This design was run with a modified .lib file in place of the original IHP SG13G2 PDK's. Gate delays, capacitances and power were changed (see the excerpt below), so these are not the results of the original IHP SG13G2. The PDK's .lef, .gds and wire RC files are unchanged.

File: config.mk
export PLATFORM = ihp-sg13g2
export DESIGN_NAME = shift_unit_pipe
export DESIGN_NICKNAME = d
export VERILOG_FILES = /design/src/rtl/shift_unit_pipe.sv
export SDC_FILE = /design/constraint.sdc
export NUM_CORES = 1
export LEC_CHECK = 0
export BUFFER_PORTS_ARGS = -buffer_cell sg13g2_buf_2
export CAP_MARGIN = 0
export CELL_PAD_IN_SITES_DETAIL_PLACEMENT = 1
export CELL_PAD_IN_SITES_GLOBAL_PLACEMENT = 1
export CORE_MARGIN = 20
export CORE_UTILIZATION = 48
export DETAILED_ROUTE_END_ITERATION = 12
export GPL_ROUTABILITY_DRIVEN = 0
export LIB_FILES = /design/modified/sg13g2_stdcell_typ_1p20V_25C.lib
export PLACE_DENSITY_LB_ADDON = 0.1
export SYNTH_ARGS = -nofsm -noshare
export SYNTH_HDL_FRONTEND = slang
export SYNTH_SLANG_ARGS = --single-unit
File: constraint.sdc
create_clock -name clk -period 2.7 [get_ports clk]
set_input_delay 0.54 -clock clk [delete_from_list [all_inputs] [get_ports clk]]
set_output_delay 0.54 -clock clk [all_outputs]
set_load 0.05 [all_outputs]
File: src/rtl/shift_unit_pipe.sv
// Two-stage pipelined shift unit: operand register, shared right barrel shifter,
// result register. SLL is done by bit-reversing around the right shifter.

module shift_right_log32 (
  input  logic [31:0] din,
  input  logic [4:0]  cntrl,
  input  logic        arith,
  output logic [31:0] dout
);
  logic        fill;
  logic [31:0] v;

  assign fill = arith & din[31];

  // Five logarithmic stages: shift by 1, 2, 4, 8, 16 when the matching cntrl bit is set.
  always_comb begin
    v = din;
    for (int i = 0; i < 5; i++) begin
      if (cntrl[i]) begin
        v = (v >> (1 << i)) | (fill ? ~(32'hFFFF_FFFF >> (1 << i)) : 32'h0);
      end
    end
    dout = v;
  end
endmodule

module shift_unit_pipe #(
  parameter int XLEN = 32,
  parameter int SHW  = 5
) (
  input  logic            clk,
  input  logic            rst,
  input  logic            op_valid,
  output logic            op_ready,
  input  logic [XLEN-1:0] op_data,
  input  logic [SHW-1:0]  op_shamt,
  input  logic [1:0]      op_type,
  input  logic [3:0]      op_tag,
  output logic            res_valid,
  input  logic            res_ready,
  output logic [XLEN-1:0] res_data,
  output logic [3:0]      res_tag,
  output logic            res_err,
  output logic            busy
);
  localparam logic [1:0] OP_SLL = 2'b00;
  localparam logic [1:0] OP_SRA = 2'b11;
  localparam logic [1:0] OP_ILL = 2'b10;

  logic            s1_valid;
  logic [XLEN-1:0] s1_data;
  logic [SHW-1:0]  s1_shamt;
  logic            s1_arith;
  logic            s1_left;
  logic            s1_err;
  logic [3:0]      s1_tag;

  logic [XLEN-1:0] sh_out;
  logic [XLEN-1:0] shifted;
  logic            s2_load;
  logic            in_xfer;

  function automatic logic [XLEN-1:0] bitrev(input logic [XLEN-1:0] v);
    logic [XLEN-1:0] r;
    for (int i = 0; i < XLEN; i++) r[i] = v[XLEN-1-i];
    return r;
  endfunction

  assign s2_load  = s1_valid & (~res_valid | res_ready);
  assign op_ready = ~s1_valid | s2_load;
  assign in_xfer  = op_valid & op_ready;
  assign busy     = s1_valid | res_valid;

  always_ff @(posedge clk) begin
    if (rst) begin
      s1_valid <= 1'b0;
    end else if (in_xfer) begin
      s1_valid <= 1'b1;
    end else if (s2_load) begin
      s1_valid <= 1'b0;
    end
  end

  // Operand fields need no reset: they are only observed while s1_valid is set.
  always_ff @(posedge clk) begin
    if (!rst && in_xfer) begin
      s1_data  <= (op_type == OP_SLL) ? bitrev(op_data) : op_data;
      s1_shamt <= op_shamt;
      s1_arith <= (op_type == OP_SRA);
      s1_left  <= (op_type == OP_SLL);
      s1_err   <= (op_type == OP_ILL);
      s1_tag   <= op_tag;
    end
  end

  shift_right_log32 u_shifter (
    .din   (s1_data),
    .cntrl (s1_shamt),
    .arith (s1_arith),
    .dout  (sh_out)
  );

  // Illegal ops pass the operand through untouched (s1_data is not reversed for them).
  always_comb begin
    shifted = s1_left ? bitrev(sh_out) : sh_out;
    if (s1_err) shifted = s1_data;
  end

  always_ff @(posedge clk) begin
    if (rst) begin
      res_valid <= 1'b0;
      res_data  <= '0;
      res_tag   <= '0;
      res_err   <= 1'b0;
    end else if (s2_load) begin
      res_valid <= 1'b1;
      res_data  <= shifted;
      res_tag   <= s1_tag;
      res_err   <= s1_err;
    end else if (res_valid && res_ready) begin
      res_valid <= 1'b0;
    end
  end
endmodule

File: ihp-sg13g2_excerpts/config.mk
# From ihp-sg13g2/config.mk (excerpt)
# The design's config.mk overrides what is set with ?=.
export DONT_USE_CELLS += \
sg13g2_lgcp_1 \
sg13g2_sighold \
sg13g2_slgcp_1 \
sg13g2_dfrbp_2
export IO_PLACER_V ?= Metal2
export IO_PLACER_H ?= Metal3
export CORE_MARGIN ?= 17.5
export PLACE_DENSITY ?= 0.65
export MIN_ROUTING_LAYER    ?= Metal2
export MAX_ROUTING_LAYER    ?= Metal5
File: ihp-sg13g2_excerpts/tech.lef
# From ihp-sg13g2/lef/sg13g2_tech.lef (excerpt)
LAYER Metal2
  TYPE ROUTING ;
  DIRECTION VERTICAL ;
  PITCH 0.48 ;
  WIDTH 0.20 ;
END Metal2
LAYER Metal3
  TYPE ROUTING ;
  DIRECTION HORIZONTAL ;
  PITCH 0.42 ;
  WIDTH 0.20 ;
END Metal3
LAYER Metal4
  TYPE ROUTING ;
  DIRECTION VERTICAL ;
  PITCH 0.48 ;
  WIDTH 0.20 ;
END Metal4
LAYER Metal5
  TYPE ROUTING ;
  DIRECTION HORIZONTAL ;
  PITCH 0.42 ;
  WIDTH 0.20 ;
END Metal5
# From ihp-sg13g2/lef/sg13g2_stdcell.lef (excerpt)
SITE CoreSite
  CLASS CORE ;
  SIZE 0.48 BY 3.78 ;
END CoreSite
File: ihp-sg13g2_excerpts/setRC.tcl
# From ihp-sg13g2/setRC.tcl (excerpt)
# Resistance in kohm and capacitance in pF, per um of wire. Final timing uses extracted values instead.
set_layer_rc -layer Metal2 -resistance 2.53519E-03 -capacitance 1.69121E-04
set_layer_rc -layer Metal3 -resistance 1.54329E-03 -capacitance 1.82832E-04
set_layer_rc -layer Metal4 -resistance 6.31424E-04 -capacitance 1.66454E-04
set_layer_rc -layer Metal5 -resistance 6.84051E-04 -capacitance 8.57431E-05
set_wire_rc -signal -resistance 2.07259E-03 -capacitance 1.73072E-04
set_wire_rc -clock -resistance 2.48603E-03 -capacitance 1.44812E-04
File: ihp-sg13g2_excerpts/modified/cells.lib
/* modified .lib: these are not the original PDK's values */
/* An excerpt, not the whole library; the values are the modified ones that the flow read. Cells:
   for some kinds of gate, the type with the most total area after synthesis (run 1). Some cells of
   the worst setup path after layout (run 1) are included. Some of that path's arcs have their delay
   table, with only the index points near the path's slews and loads. Where several tables fit an
   arc's edges, the slowest sets its delay; tables that set no delay on this path are left out.
   Further tables are examples, with their first few index points only. Other cells, attributes and
   tables are omitted. */
/* /design/modified/sg13g2_stdcell_typ_1p20V_25C.lib (modified) */
library (sg13g2_stdcell_typ_1p20V_25C) {
  delay_model : table_lookup;
  capacitive_load_unit (1,pf);
  leakage_power_unit : "1pW";
  time_unit : "1ns";
  voltage_unit : "1V";
  nom_voltage : 1.2;
  power_lut_template (POWER_7x7ds1) {
    variable_1 : input_transition_time;
    variable_2 : total_output_net_capacitance;
  }
  lu_table_template (TIMING_DELAY_7x7ds1) {
    variable_1 : input_net_transition;
    variable_2 : total_output_net_capacitance;
  }
  power_lut_template (passive_POWER_7x1ds1) {
    variable_1 : input_transition_time;
  }
  cell (sg13g2_a21o_1) {
    area : 12.7008;
    pin (X) {
      direction : "output";
      function : "((A1*A2)+B1)";
      max_capacitance : 0.3;
      timing () {
        related_pin : "A1";
        timing_sense : positive_unate;
        timing_type : combinational;
        when : "!B1";
        cell_rise (TIMING_DELAY_7x7ds1) {
          index_1 ("0.0966, 0.174, 0.3294");
          index_2 ("0.001, 0.0234, 0.039");
          values ( \
            "0.178464, 0.286812, 0.35412", \
            "0.217363, 0.327429, 0.394789", \
            "0.274658, 0.386818, 0.454479" \
          );
        }
      }
    }
    pin (A1) {
      direction : "input";
      capacitance : 0.00361438;
    }
    pin (A2) {
      direction : "input";
      capacitance : 0.00373376;
    }
    pin (B1) {
      direction : "input";
      capacitance : 0.00350007;
    }
  }
  cell (sg13g2_a21oi_1) {
    area : 9.072;
    cell_leakage_power : 75.5548;
    pin (Y) {
      direction : "output";
      function : "!((A1*A2)+B1)";
      max_capacitance : 0.3;
      internal_power () {
        related_pin : "B1";
        rise_power (POWER_7x7ds1) {
          index_1 ("0.0186, 0.0966");
          index_2 ("0.001, 0.0234, 0.039");
          values ( \
            "0.00123468, 0.00148102, 0.0014583", \
            "0.00120195, 0.00134401, 0.00137045" \
          );
        }
      }
    }
    pin (A1) {
      direction : "input";
      capacitance : 0.00400851;
    }
    pin (A2) {
      direction : "input";
      capacitance : 0.00405582;
    }
    pin (B1) {
      direction : "input";
      capacitance : 0.00382813;
    }
  }
  cell (sg13g2_and2_1) {
    area : 9.072;
    cell_leakage_power : 90.8226;
    pin (X) {
      direction : "output";
      function : "(A*B)";
      max_capacitance : 0.3;
      timing () {
        related_pin : "A";
        timing_sense : positive_unate;
        timing_type : combinational;
        cell_rise (TIMING_DELAY_7x7ds1) {
          index_1 ("0.0186, 0.0966");
          index_2 ("0.001, 0.0234, 0.039");
          values ( \
            "0.0762421, 0.155344, 0.205603", \
            "0.11326, 0.193482, 0.243653" \
          );
        }
      }
    }
    pin (A) {
      direction : "input";
      capacitance : 0.00259341;
    }
    pin (B) {
      direction : "input";
      capacitance : 0.00258684;
    }
  }
  cell (sg13g2_buf_1) {
    area : 7.2576;
    cell_leakage_power : 80.5314;
    pin (X) {
      direction : "output";
      function : "A";
      max_capacitance : 0.3;
      timing () {
        related_pin : "A";
        timing_sense : positive_unate;
        timing_type : combinational;
        cell_rise (TIMING_DELAY_7x7ds1) {
          index_1 ("0.0966, 0.174, 0.3294, 0.6408");
          index_2 ("0.0234, 0.039, 0.0648, 0.108");
          values ( \
            "0.179074, 0.23145, 0.317628, 0.462029", \
            "0.204935, 0.257212, 0.343535, 0.487742", \
            "0.243245, 0.295423, 0.381356, 0.525395", \
            "0.29881, 0.35054, 0.436364, 0.579868" \
          );
        }
      }
    }
    pin (A) {
      direction : "input";
      capacitance : 0.00312348;
    }
  }
  cell (sg13g2_dfrbpq_1) {
    area : 48.9888;
    cell_leakage_power : 296.099;
    pin (Q) {
      direction : "output";
      function : "IQ";
      max_capacitance : 0.3;
      timing () {
        related_pin : "CLK";
        timing_sense : non_unate;
        timing_type : rising_edge;
        cell_rise (TIMING_DELAY_7x7ds1) {
          index_1 ("0.0186, 0.0966, 0.174");
          index_2 ("0.039, 0.0648");
          values ( \
            "0.402605, 0.511848", \
            "0.460764, 0.569462", \
            "0.49958, 0.608261" \
          );
        }
      }
    }
    pin (CLK) {
      direction : "input";
      capacitance : 0.00382216;
      internal_power () {
        rise_power (passive_POWER_7x1ds1) {
          index_1 ("0.0186, 0.0966, 0.174");
          values ( \
            "0.00695948, 0.00671611, 0.00673275" \
          );
        }
      }
    }
    pin (D) {
      direction : "input";
      capacitance : 0.00195908;
    }
    pin (RESET_B) {
      direction : "input";
      capacitance : 0.00701959;
    }
    ff (IQ,IQN) {
      clear : "RESET_B'";
      clocked_on : "CLK";
      next_state : "D";
    }
  }
  cell (sg13g2_inv_1) {
    area : 5.4432;
    cell_leakage_power : 66.1534;
    pin (Y) {
      direction : "output";
      function : "!(A)";
      max_capacitance : 0.3;
      timing () {
        related_pin : "A";
        timing_sense : negative_unate;
        timing_type : combinational;
        cell_rise (TIMING_DELAY_7x7ds1) {
          index_1 ("0.0186, 0.0966, 0.174");
          index_2 ("0.001, 0.0234");
          values ( \
            "0.0287906, 0.118856", \
            "0.0557668, 0.178331", \
            "0.069243, 0.225442" \
          );
        }
      }
    }
    pin (A) {
      direction : "input";
      capacitance : 0.00278143;
    }
  }
  cell (sg13g2_mux4_1) {
    area : 38.1024;
    cell_leakage_power : 437.077;
    pin (X) {
      direction : "output";
      function : "(A0*(!S0*!S1))+(A1*(S0*!S1))+(A2*(!S0*S1))+(A3*(S0*S1))";
      max_capacitance : 0.3;
      timing () {
        related_pin : "A0";
        timing_sense : positive_unate;
        timing_type : combinational;
        cell_rise (TIMING_DELAY_7x7ds1) {
          index_1 ("0.0186, 0.0966");
          index_2 ("0.001, 0.0234, 0.039");
          values ( \
            "0.215864, 0.340965, 0.411563", \
            "0.2676, 0.392913, 0.463538" \
          );
        }
      }
      internal_power () {
        related_pin : "S1";
        rise_power (POWER_7x7ds1) {
          index_1 ("0.0186, 0.0966");
          index_2 ("0.001, 0.0234");
          values ( \
            "0.00490807, 0.00510554", \
            "0.00510171, 0.0053409" \
          );
        }
      }
    }
    pin (A0) {
      direction : "input";
      capacitance : 0.00370059;
    }
    pin (A1) {
      direction : "input";
      capacitance : 0.00367045;
    }
    pin (A2) {
      direction : "input";
      capacitance : 0.0036988;
    }
    pin (A3) {
      direction : "input";
      capacitance : 0.00378094;
    }
    pin (S0) {
      direction : "input";
      capacitance : 0.0109709;
    }
    pin (S1) {
      direction : "input";
      capacitance : 0.00667401;
    }
  }
  cell (sg13g2_nand2_1) {
    area : 7.2576;
    cell_leakage_power : 47.1224;
    pin (Y) {
      direction : "output";
      function : "!(A*B)";
      max_capacitance : 0.3;
    }
    pin (A) {
      direction : "input";
      capacitance : 0.00401144;
    }
    pin (B) {
      direction : "input";
      capacitance : 0.00413959;
    }
  }
  cell (sg13g2_nand3_1) {
    area : 9.072;
    pin (Y) {
      direction : "output";
      function : "!(A*B*C)";
      max_capacitance : 0.3;
      timing () {
        related_pin : "C";
        timing_sense : negative_unate;
        timing_type : combinational;
        cell_rise (TIMING_DELAY_7x7ds1) {
          index_1 ("0.0186, 0.0966, 0.174");
          index_2 ("0.0234, 0.039");
          values ( \
            "0.100689, 0.146413", \
            "0.146572, 0.193247", \
            "0.183958, 0.235206" \
          );
        }
      }
    }
    pin (A) {
      direction : "input";
      capacitance : 0.00400288;
    }
    pin (B) {
      direction : "input";
      capacitance : 0.00418319;
    }
    pin (C) {
      direction : "input";
      capacitance : 0.00414105;
    }
  }
  cell (sg13g2_nor2b_1) {
    area : 9.072;
    cell_leakage_power : 83.3651;
    pin (Y) {
      direction : "output";
      function : "!(A+!B_N)";
      max_capacitance : 0.3;
      timing () {
        related_pin : "B_N";
        timing_sense : positive_unate;
        timing_type : combinational;
        cell_rise (TIMING_DELAY_7x7ds1) {
          index_1 ("0.0966, 0.174, 0.3294, 0.6408");
          index_2 ("0.001, 0.0234");
          values ( \
            "0.177121, 0.398135", \
            "0.213342, 0.43466", \
            "0.264869, 0.487524", \
            "0.335459, 0.563356" \
          );
        }
      }
    }
    pin (A) {
      direction : "input";
      capacitance : 0.00406364;
    }
    pin (B_N) {
      direction : "input";
      capacitance : 0.00314964;
    }
  }
  cell (sg13g2_o21ai_1) {
    area : 9.072;
    cell_leakage_power : 144.37;
    pin (Y) {
      direction : "output";
      function : "!((A1+A2)*B1)";
      max_capacitance : 0.3;
      timing () {
        related_pin : "A1";
        timing_sense : negative_unate;
        timing_type : combinational;
        cell_rise (TIMING_DELAY_7x7ds1) {
          index_1 ("0.0186, 0.0966, 0.174");
          index_2 ("0.001, 0.0234");
          values ( \
            "0.0614942, 0.205737", \
            "0.0877204, 0.235549", \
            "0.104773, 0.261064" \
          );
        }
      }
    }
    pin (A1) {
      direction : "input";
      capacitance : 0.00320297;
    }
    pin (A2) {
      direction : "input";
      capacitance : 0.00317357;
    }
    pin (B1) {
      direction : "input";
      capacitance : 0.00304915;
    }
  }
  cell (sg13g2_or3_1) {
    area : 12.7008;
    cell_leakage_power : 124.361;
    pin (X) {
      direction : "output";
      function : "(A+B+C)";
      max_capacitance : 0.3;
      timing () {
        related_pin : "A";
        timing_sense : positive_unate;
        timing_type : combinational;
        cell_rise (TIMING_DELAY_7x7ds1) {
          index_1 ("0.0186, 0.0966, 0.174");
          index_2 ("0.001, 0.0234, 0.039");
          values ( \
            "0.0645564, 0.132197, 0.175907", \
            "0.105442, 0.173477, 0.217147", \
            "0.133239, 0.202366, 0.245998" \
          );
        }
      }
    }
    pin (A) {
      direction : "input";
      capacitance : 0.00274988;
    }
    pin (B) {
      direction : "input";
      capacitance : 0.00267929;
    }
    pin (C) {
      direction : "input";
      capacitance : 0.00254726;
    }
  }
  cell (sg13g2_tiehi) {
    area : 7.2576;
    cell_leakage_power : 33.6783;
    pin (L_HI) {
      direction : "output";
      function : "1";
    }
  }
}
Results with the modified .lib:
## Use of the excerpt's cells after synthesis (run 1)

Cells by type:

| cell type | count | total area (µm²) |
|---|---|---|
| dfrbpq_1 | 83 | 4066.1 |
| mux4_1 | 37 | 1409.8 |
| a21oi_1 | 105 | 952.6 |
| nand2_1 | 104 | 754.8 |
| o21ai_1 | 70 | 635.0 |
| nand3_1 | 45 | 408.2 |
| buf_1 | 56 | 406.4 |
| nor2b_1 | 41 | 372.0 |
| a21o_1 | 26 | 330.2 |
| inv_1 | 17 | 92.5 |
| and2_1 | 10 | 90.7 |
| or3_1 | 5 | 63.5 |
| tiehi | 1 | 7.3 |
| types not in the excerpt (20) | 181 | 2401.6 |
| all cells | 781 | 11990.7 |

## Cell delays on the worst setup path of the routed design (run 1)

With extracted wires. A load is pins plus wire; the timer also models wire resistance, so a delay can differ from the table's value at that load.

| start of the path | value |
|---|---|
| kind | register -> register |
| clock arrival at the launching flip-flop | 0.4336 ns |

Arcs:

| cell type | timing arc | edges | wire delay to the input (ns) | input slew (ns) | fanout | output load (pF) | cell delay (ns) | arrival at the output (ns) |
|---|---|---|---|---|---|---|---|---|
| dfrbpq_1 | CLK->Q | rise->rise | 0.0000 | 0.0415 | 7 | 0.0506 | 0.4675 | 0.9011 |
| buf_1 | A->X | rise->rise | 0.0014 | 0.3183 | 5 | 0.0360 | 0.2820 | 1.1845 |
| buf_1 | A->X | rise->rise | 0.0007 | 0.1837 | 5 | 0.0430 | 0.2724 | 1.4576 |
| nor2b_1 | B_N->Y | rise->rise | 0.0009 | 0.2166 | 2 | 0.0114 | 0.3305 | 1.7890 |
| buf_1 | A->X | rise->rise | 0.0002 | 0.2384 | 8 | 0.0479 | 0.3024 | 2.0915 |
| buf_1 | A->X | rise->rise | 0.0005 | 0.2402 | 4 | 0.0252 | 0.2273 | 2.3193 |
| a22oi_1 | B1->Y | rise->fall | 0.0001 | 0.1322 | 1 | 0.0068 | 0.1551 | 2.4744 |
| nand3_1 | C->Y | fall->rise | 0.0001 | 0.1502 | 2 | 0.0235 | 0.1725 | 2.6470 |
| a21o_1 | A1->X | rise->rise | 0.0008 | 0.1356 | 1 | 0.0037 | 0.2112 | 2.8590 |

| at the end point | value |
|---|---|
| data arrival time | 2.8591 ns |
| data required time | 2.9688 ns |
| slack | 0.1097 ns |

Results with the modified .lib:
==> impl_results.md, run 1 <==
* Status: finished, violations left
* Failing checks: fanout limit
* VDD IR-drop max at 4470 uV
* Antenna-violating nets left at 0
* Final setup viols at 0
* Postcts setup bufs at 0
* Vias in the first global route at 7,151
* Die Y at 198 um
* Max incr delay on CP at 0.47 ns
* Cell mode on critical path: buf_1
* Hold buffers post-CTS at 0
* Metal3 Wirelength at 15,400 um
* Clock slew at reported path FFs at 0.04 ns
* Clock power share at 0.329
* Combinational share of power at 0.344
* Pint at 2.36 mW
* H-tree depth at 4
* Routed Metal4 length at 2540 um
* Fin crit share at 0.959
* Via density at 6.77
* Maxcap violations at 0
* Post-synth top area share at 0.339
* Pwr Density at 272 nW/um^2
* Largest net degree at the start of global routing at 17
* IO Port Bufs at 86
* Worst-case clock skew at 0.0257 ns
* Synth area leader: dfrbpq_1
* Post_cts resized at 0
* Worst-Margin Slew at 0.618 ns
* WHS at 0.319 ns
* Setup CP Type: flip-flop to flip-flop
* Post-synthesis cell area at 12,000 sq um
* Mapped Cells at 781
* Fmax achieved at 0.386 GHz
* Switching share of power at 0.405
* Worst-path fanout max at 8
* Leakage at 371 nW
* Final Max Slew Viols at 0
* Syn_area_per_cell at 15.4 sq um
* Die X at 198 um
* Io pins at 87
* Fin nets at 1,067
* Core area at 24,400 sq um
* # diodes at 0
* Main synth FF type: dfrbpq_1
* NetSw at 1.61 mW
* Worst skew pair latency at 0.46 ns
* Slowest cell on crit path: dfrbpq_1
* RSZ-0062 raised after global routing: no
* CTS buffer count at 17
* Max-fanout violation count at 1
* Max Buffers Root-to-Sink at 2
* Drt pass-1 iters at 5
* Setup crit end kind: flip-flop
* Worst Path Arrival at 2.86 ns
* Die ar. at 39,200 sq um
* Fin Setup TNS at 0 ns
* Antenna violations before repair at 0
* CTS root buf: buf_8
* Most common cell in the netlist: a21oi_1
* Seq cells post-synth at 83
* Final HPWL DP at 28,800 um
* Relative slew slack at 0.754
* Synth area leaders: dfrbpq_1 34%, mux4_1 12%, mux2_1 8.5%
* Well Taps at 0
* Final Critical Period at 2.59 ns
* Initial detailed-routing violation count at 548
* Worst hold path type: primary input to flip-flop
* Share of cells above drive strength 1 at 0.148
* Final Hold Fails at 0
* Initial core utilization at 0.491
* Post-route DRC at 0
* Sequential element share of the synthesized area at 0.339
* Highest routed layer: Metal5
* Pre-CTS setup slack at 0.118 ns
* DRT Metal2 WL at 16,700 um
* Final Power at 3.97 mW
* CP Launch Type: flip-flop
* CTS tree: built
* Critical path required time at 2.97 ns
* Distinct cells, synth at 33
* Seq pwr share at 0.327
* Global route overflow at 0
* Avg WL per Cell at 33.7 um
* Total GRT Usage at 0.120
* DRT Wirelength at 34,700 um
* Synthesis Warnings at 1
* Synth-to-Final Area Change at 21.8%
* Final Core Density at 0.599
* Final worst slack at 0.110 ns
* Crit path cell chain: buf_1 -> buf_1 -> nor2b_1 -> buf_1 -> buf_1 -> a22oi_1 -> nand3_1 -> a21o_1
* FP Rows at 41
* First-pass GRT wire length at 52,600 um
* Via count at 6,979
* CTS sink count at 83
* Synth top cells by count: 105 x a21oi_1, 104 x nand2_1, 83 x dfrbpq_1
[cell families (layout without fill, tap and decap cells)]
kind of cell           after synthesis  count (layout)  synth area share
other                                1              83          0.000605
multiplexers                        95              95             0.206
flip-flops                          83              83             0.339
AND/OR/NAND/NOR                    267             267             0.188
buffers and inverters              101             269            0.0719
AO/OA/AOI/OAI                      234             234             0.195
[layout by cell type, fill, tap and decap left out, types with 2 or more instances in the layout]
cell type / count
mux4_1: 37
a21o_1: 26
inv_1: 17
nor2b_1: 41
nand3_1: 45
nand2b_1: 8
a22oi_1: 17
buf_4: 5
o21ai_1: 70
a221oi_1: 16
and3_1: 2
buf_2: 114
nand3b_1: 2
nor2_1: 30
or3_1: 5
buf_1: 111
nor3_1: 3
nor3_2: 2
mux2_1: 56
nor2_2: 7
nor4_1: 3
buf_8: 6
mux2_2: 2
a21oi_1: 105
dfrbpq_1: 83
and2_1: 10
buf_16: 16
nand4_1: 2
nand2_1: 104
tiehi: 83
[final cells by class]
cell class / count / area [sq um]
Inverter: 17 / 92.5
Fill cell: 1701 / 9790
Sequential cell: 83 / 4070
Timing Repair Buffer: 222 / 1910
Multi-Input combinational cell: 596 / 7070
Tie cell: 83 / 602
Clock buffer: 30 / 867
[metal layers]
layer	GRT usage	up-vias
Metal5	0	-
Metal4	0.0133	21
Metal3	0.188	363
Metal2	0.290	3272
Metal1	-	3323
[power by group through the flow]
| stage | Combinational (mW) | Sequential (mW) | Clock, mW |
|---|---|---|---|
| final | 1.37 | 1.30 | 1.31 |
| after global routing | 1.45 | 1.31 | 1.39 |
| after detailed placement | 1.33 | 1.31 | 0 |
| after CTS | 1.33 | 1.30 | 1.33 |
| after floorplan | 0.886 | 1.30 | 0 |
| after global placement | 1.28 | 1.30 | 0 |
[registers in the layout (all words and copies together), names as in the netlist]
| signal | flops |
|---|---|
| res_tag | 4 |
| s1_arith | 1 |
| s1_err | 1 |
| s1_tag | 4 |
| res_data | 32 |
| s1_valid | 1 |
| res_err | 1 |
| res_valid | 1 |
| s1_shamt | 5 |
| s1_data | 32 |
| s1_left | 1 |
[critical path, delay by kind of cell (launching register included)]
| kind | cells | cell delay, ns |
|---|---|---|
| buf+inv | 4 | 1.08 |
| flops | 1 | 0.47 |
| simple gates | 2 | 0.50 |
| compound gates | 2 | 0.37 |
[per-stage QoR]
| stage | cells | area, sq um |
|---|---|---|
| 3_5_place_dp | 1001 | 13700 |
| 3_3_place_gp | 1001 | 13700 |
| 2_1_floorplan | 863 | 12600 |
| 5_1_grt | 1031 | 14600 |
| 4_1_cts | 1031 | 14600 |
| 6_report | 1031 | 14600 |
[worst paths after layout]
check / end / cells past startpoint / startpoint / slack [ns]
min: s1_arith$_DFFE_PP_ / 3 / op_type[0] / 0.32
max reg2reg: res_data[30]$_SDFFE_PP0P_ / 8 / s1_shamt[3]$_DFFE_PP_ / 0.11
min reg2reg: res_tag[0]$_SDFFE_PP0P_ / 2 / res_tag[0]$_SDFFE_PP0P_ / 0.48
max: res_data[30]$_SDFFE_PP0P_ / 8 / s1_shamt[3]$_DFFE_PP_ / 0.11
No activity file was read; power rests on OpenSTA's default activity.
==> run 2: changes to the inputs <==
SYNTH_HIERARCHICAL = 1   (was not set)
Results with the modified .lib:
==> impl_results.md, run 2 <==
* Synth top cells by count: 130 x o21ai_1, 99 x nand2_1, 83 x dfrbpq_1
* Die X at 196 um (-0.82%)
* CTS tree: built
* CP Launch Type: flip-flop
* R2r setup slk at 0.1 ns (about the same)
* Synth-to-Final Area Change at 18.7%
* Most frequent cells in the layout: 130 x o21ai_1, 119 x buf_2, 99 x nand2_1, 89 x buf_1
* Via count at 6,313 (-9.5%)
* Min-delay src: op_type[0]
* CTS sink count at 83 (unchanged)
* Multi-input gate area at 6610 sq um (-6.5%)
* Fin nets at 1,024 (-4.0%)
* Final HPWL DP at 25,100 um (-13%)
* Final Hold Fails at 0 (unchanged)
* Cell area after layout at 13,900 sq um (-4.6%)
* Worst hold path type: primary input to flip-flop
* Synth area leaders: dfrbpq_1 35%, mux2_1 11%, o21ai_1 10%
* CTS root buf: buf_8
* Worst-Margin Slew at 0.643 ns (+0.0251 ns)
* Worst hold endpoint: s1_arith$_DFFE_PP_
* Die Y at 196 um (-0.82%)
* Compound-cell area share of the yosys netlist at 0.172 (-0.0228)
* Distinct cells, synth at 32 (-3.0%)
* Post-route DRC at 0 (unchanged)
* Die ar. at 38,600 sq um (-1.6%)
* # diodes at 0 (unchanged)
* CTS buffer count at 17 (unchanged)
* Pwr Density at 283 nW/um^2 (+3.9%)
* Xor and xnor area share after synthesis at 0 (unchanged)
* Synthesis Warnings at 4 (+3)
* Failing checks: fanout limit
* Status: finished, violations left
* Final Critical Period at 2.60 ns (+0.0146 ns)
* RR Endpoint: res_data[29]$_SDFFE_PP0P_
* Register area at 4070 sq um (unchanged)
* Total GRT Usage at 0.104 (-0.0158)
* Initial detailed-routing violation count at 430 (-22%)
* Post-synthesis simple-gate area fraction at 0.187 (-0.00148)
* DRT Wirelength at 30,300 um (-13%)
* Global route overflow at 0 (unchanged)
* WHS at 0.336 ns (+0.0173 ns)
* Post-synth top area share at 0.346 (+0.00707)
* Seq cells post-synth at 83 (unchanged)
* Clock slew at reported path FFs at 0.04 ns (about the same)
* Fin crit share at 0.965 (+0.00540)
* Synth area leader: dfrbpq_1
* Vias in the first global route at 6,390 (-11%)
* Worst-path fanout max at 8 (unchanged)
* Largest net degree at the start of global routing at 17 (unchanged)
* Avg WL per Cell at 30.6 um (-9.1%)
* Relative slew slack at 0.744 (-0.0100)
* Io pins at 87 (unchanged)
* Share of cells above drive strength 1 at 0.181 (+0.0328)
* Maxcap violations at 0 (unchanged)
* Final worst slack at 0.0951 ns (-0.0146 ns)
* Max Buffers Root-to-Sink at 2 (unchanged)
* Fmax achieved at 0.384 GHz (-0.56%)
* Sequential element share of the synthesized area at 0.346 (+0.00707)
* Final Max Slew Viols at 0 (unchanged)
* Syn_area_per_cell at 15.9 sq um (+3.8%)
* Reg2Reg Depth at 11 (+3)
* VDD IR-drop max at 14,000 uV (+210%)
* Main synth FF type: dfrbpq_1
* DRT Metal2 WL at 15,400 um (-7.9%)
* IO Port Bufs at 86 (unchanged)
* Setup crit end kind: flip-flop
* Leakage at 371 nW (-0.18%)
* H-tree depth at 4 (unchanged)
* Combinational family with the most area after synthesis: multiplexers
* Worst-case clock skew at 0.0182 ns (-0.00751 ns)
* Most common cell in the netlist: o21ai_1
* Metal3 Wirelength at 13,000 um (-15%)
* Multiplexer area fraction after synthesis at 0.203 (-0.00266)
* DP Area at 13,000 sq um (-5.2%)
* Max-fanout violation count at 1 (unchanged)
* Initial core utilization at 0.498 (+0.00655)
* Reg2Reg Launch Point: s1_shamt[1]$_DFFE_PP_
* FILL cells at 1,628 (-4.3%)
* Post-synthesis cell area at 11,700 sq um (-2.0%)
* Mapped Cells at 737 (-5.6%)
* FP Rows at 40 (-2.4%)
* Pre-CTS setup slack at -0.0301 ns (-0.148 ns)
* First-pass GRT wire length at 45,900 um (-13%)
* Critical path required time at 2.97 ns (about the same)
* Antenna-violating nets left at 0 (unchanged)
* Via density at 6.39 (-5.6%)
* Hold buffers post-CTS at 0 (unchanged)
* Drt pass-1 iters at 5 (unchanged)
* Top Registers: res_data (32), s1_data (32), s1_shamt (5)
* Worst Path Arrival at 2.87 ns (about the same)
* Final setup viols at 0 (unchanged)
* Core area at 23,600 sq um (-3.3%)
* Most common cell after layout, fill and taps aside: o21ai_1
* Well Taps at 0 (unchanged)
* Antenna violations before repair at 0 (unchanged)
* Worst skew pair latency at 0.44 ns (-0.02 ns)
* Hold depth at 3 (unchanged)
* Routed Metal4 length at 1870 um (-27%)
* Setup CP Type: flip-flop to flip-flop
run 2: cell count changes after synthesis, sizes merged, moves of 30 or more:
cell | previous run | this run
nand3 | 45 | 14
o21ai | 70 | 130
a21oi | 105 | 56
mux2 | 58 | 88
nand2b | 8 | 48
run 2: logic make-up after synthesis:
kind of cell / after synthesis
AOI/OAI and AO/OA: 213
buffers and inverters: 73
DFF: 83
muxes: 108
other: 1
and+or+nand+nor: 259
run 2: what timing repair did:
action / in CTS / in global routing
resized for setup: 0 / 6
setup endpoints to repair: 3 / 19
pin swaps: 1 / 4
setup buffers: 2 / 3
cloned: 0 / 0
hold endpoints to repair: 0 / 0
run 2: final cells by class:
class                   count  share of cell area
multi-input cells         580               0.474
flip-flops and latches     83               0.292
repair buffers            201               0.124
clock buffers              30              0.0622
tie cells                  83              0.0432
inverters                  11             0.00534
run 2: worst max-delay path by stage:
stage,from,to,slack [ns]
2_1_floorplan,s1_shamt[0]$_DFFE_PP_,res_data[0]$_SDFFE_PP0P_,0.47
3_3_place_gp,s1_shamt[0]$_DFFE_PP_,res_data[30]$_SDFFE_PP0P_,0.13
3_5_place_dp,s1_shamt[1]$_DFFE_PP_,res_data[7]$_SDFFE_PP0P_,-0.03
4_1_cts,s1_shamt[0]$_DFFE_PP_,res_data[30]$_SDFFE_PP0P_,0.001
5_1_grt,s1_shamt[0]$_DFFE_PP_,res_data[27]$_SDFFE_PP0P_,-0.0008
6_report,s1_shamt[1]$_DFFE_PP_,res_data[29]$_SDFFE_PP0P_,0.1
run 2: report_power, final:
| part | internal [mW] | switching [mW] |
|---|---|---|
| Sequential | 1.16 | 0.140 |
| Clock | 0.780 | 0.528 |
| Combinational | 0.452 | 0.881 |
| Total | 2.39 | 1.55 |
run 2: per-layer routing:
metal | share of wire | track usage | vias to the layer above
Metal4 | 0.062 | 0.00560 | 8
Metal5 | 0.0015 | 0 | -
Metal3 | 0.43 | 0.159 | 274
Metal2 | 0.51 | 0.263 | 2933
Metal1 | - | - | 3098
run 2: per-stage QoR:
| step | power [mW] | utilization | TNS [ns] | std cells |
|---|---|---|---|---|
| CTS | 3.94 | 0.589 | 0 | 985 |
| global placement | 2.55 | 0.551 | 0 | 950 |
| floorplan | 2.23 | - | 0 | 819 |
| global route | 4.13 | 0.591 | -0.000794 | 988 |
| finish | 3.94 | 0.591 | 0 | 988 |
| detailed placement | 2.61 | 0.552 | -0.0492 | 953 |
run 2: worst max-delay path: stages (launching register included):
cell and delay (ns):
dfrbpq_1 0.39, buf_2 0.24, buf_2 0.14, buf_2 0.18, mux4_1 0.33, nand2_1 0.09
o21ai_1 0.14, a22oi_1 0.21, nand3_1 0.21, mux2_1 0.27, o21ai_1 0.15, o21ai_1 0.07
==> run 3: changes to the inputs <==
BUFFER_PORTS_ARGS = -buffer_cell sg13g2_buf_1   (was -buffer_cell sg13g2_buf_2)
SLEW_MARGIN = 0   (was not set)
Results with the modified .lib:
==> impl_results.md, run 3 (synthesized netlist as in run 2, its figures left out) <==
* Status: finished, violations left
* Failing checks: fanout limit
* Via count at 6,080 (-3.7%)
* First-pass GRT wire length at 44,600 um (-2.8%)
* Io pins at 87 (unchanged)
* Final Max Slew Viols at 0 (unchanged)
* Core area at 23,600 sq um (unchanged)
* Worst-Margin Slew at 0.513 ns (-0.130 ns)
* Initial detailed-routing violation count at 394 (-8.4%)
* Die X at 196 um (unchanged)
* Total GRT Usage at 0.101 (-0.00321)
* CP top delay family: multiplexers
* Hold depth at 3 (unchanged)
* Cell area after layout at 13,700 sq um (-1.9%)
* Reg2Reg Depth at 9 (-2)
* Max Buffers Root-to-Sink at 2 (unchanged)
* Hold buffers post-CTS at 0 (unchanged)
* H-tree depth at 4 (unchanged)
* WHS at 0.378 ns (+0.0417 ns)
* Critical path required time at 2.92 ns (-0.05 ns)
* Well Taps at 0 (unchanged)
* Global route overflow at 0 (unchanged)
* VDD IR-drop max at 12,700 uV (-9.3%)
* CTS root buf: buf_8
* Die Y at 196 um (unchanged)
* CTS sink count at 83 (unchanged)
* CTS tree: built
* CP Launch Type: flip-flop
* Antenna-violating nets left at 0 (unchanged)
* Final Hold Fails at 0 (unchanged)
* Pwr Density at 287 nW/um^2 (+1.5%)
* Final HPWL DP at 24,000 um (-4.6%)
* # diodes at 0 (unchanged)
* CP Depth at 9 (-2)
* Share of cells above drive strength 1 at 0.0870 (-0.0942)
* DP Area at 12,800 sq um (-1.9%)
* Leakage at 373 nW (+0.74%)
* Synth-to-Final Area Change at 16.5%
* Fmax achieved at 0.392 GHz (+2.2%)
* Vias in the first global route at 6,349 (-0.64%)
* Most frequent cells in the layout: 172 x buf_1, 130 x o21ai_1, 99 x nand2_1, 83 x dfrbpq_1, 83 x tiehi
* Most common cell after layout, fill and taps aside: buf_1
* Slowest cell on crit path: mux4_1
* Initial core utilization at 0.498 (unchanged)
* IO Port Bufs at 86 (unchanged)
* Avg WL per Cell at 29.9 um (-2.3%)
* Max-fanout violation count at 1 (unchanged)
* Clock slew at reported path FFs at 0.04 ns (about the same)
* Top Registers: res_data (32), s1_data (32), s1_shamt (5)
* Setup crit end kind: flip-flop
* Relative slew slack at 0.795 (+0.0519)
* Setup CP Type: flip-flop to flip-flop
* Fin crit share at 0.944 (-0.0211)
* Worst Path Arrival at 2.76 ns (-0.11 ns)
* Worst-case clock skew at 0.0125 ns (-0.00565 ns)
* Via density at 6.22 (-2.6%)
* CTS buffer count at 17 (unchanged)
* Bufs and invs on worst path at 3 (unchanged)
* Post-route DRC at 0 (unchanged)
* Worst-path fanout max at 8 (unchanged)
* FP Rows at 40 (unchanged)
* Antenna violations before repair at 0 (unchanged)
* Max incr delay on CP at 0.44 ns (+0.05 ns)
* Die ar. at 38,600 sq um (unchanged)
* Crit path cell chain: buf_2 -> buf_8 -> mux2_1 -> mux4_1 -> inv_1 -> a221oi_1 -> mux2_1 -> o21ai_1 -> o21ai_1
* Drt pass-1 iters at 5 (unchanged)
* Worst hold path type: primary input to flip-flop
* Fin nets at 1,013 (-1.1%)
* Final Critical Period at 2.55 ns (-0.0569 ns)
* Maxcap violations at 0 (unchanged)
* Largest net degree at the start of global routing at 17 (unchanged)
* DRT Wirelength at 29,200 um (-3.4%)
* Final setup viols at 0 (unchanged)
* Worst skew pair latency at 0.44 ns (about the same)
run 3: timing repair:
item | 4_1_cts | 5_1_grt
setup endpoints to repair | 0 | 10
gates resized for setup | 0 | 6
hold endpoints to repair | 0 | 0
setup buffers | 0 | 3
run 3: worst paths after layout:
kind | to | from | slack, ns
setup / recovery | res_data[20]$_SDFFE_PP0P_ | s1_shamt[0]$_DFFE_PP_ | 0.15
hold / removal | s1_arith$_DFFE_PP_ | op_type[0] | 0.38
setup reg to reg | res_data[20]$_SDFFE_PP0P_ | s1_shamt[0]$_DFFE_PP_ | 0.15
hold reg to reg | res_data[24]$_SDFFE_PP0P_ | res_data[24]$_SDFFE_PP0P_ | 0.41
run 3: power breakdown:
| part | total, mW | internal (mW) | switching, mW |
|---|---|---|---|
| clock network | 1.33 | 0.779 | 0.555 |
| registers | 1.29 | 1.16 | 0.135 |
| logic | 1.30 | 0.428 | 0.868 |
run 3: worst min-delay path: stages:
cell	delay (ns)
buf_1	0.10
nand2_1	0.06
o21ai_1	0.05
run 3: area by class of cell:
class	instances	area, sq um
sequential	83	4070
tie	83	602
clock buffer	30	867
inverter	11	74.4
multi-input combinational	580	6610
timing repair buffer	190	1460
fill	1665	9910
run 3: per-layer routing:
metal | track usage | wire [um] | vias to the layer above | share of wire
Metal3 | 0.158 | 12800 | 204 | 0.44
Metal1 | - | - | 3073 | -
Metal5 | 0 | 23 | - | 0.00079
Metal2 | 0.252 | 15200 | 2799 | 0.52
Metal4 | 0.00332 | 1220 | 4 | 0.042
run 3: through the flow:
stage	TNS, ns	util	cells	setup slack [ns]	power [mW]
after global routing	-0.00838	0.580	977	-0.00838	4.11
after CTS	0	0.578	974	0.0740	3.92
final	0	0.580	977	0.152	3.92
after floorplan	0	-	819	0.472	2.23
after detailed placement	0	0.541	944	0.0695	2.56
after global placement	0	0.541	942	0.222	2.51
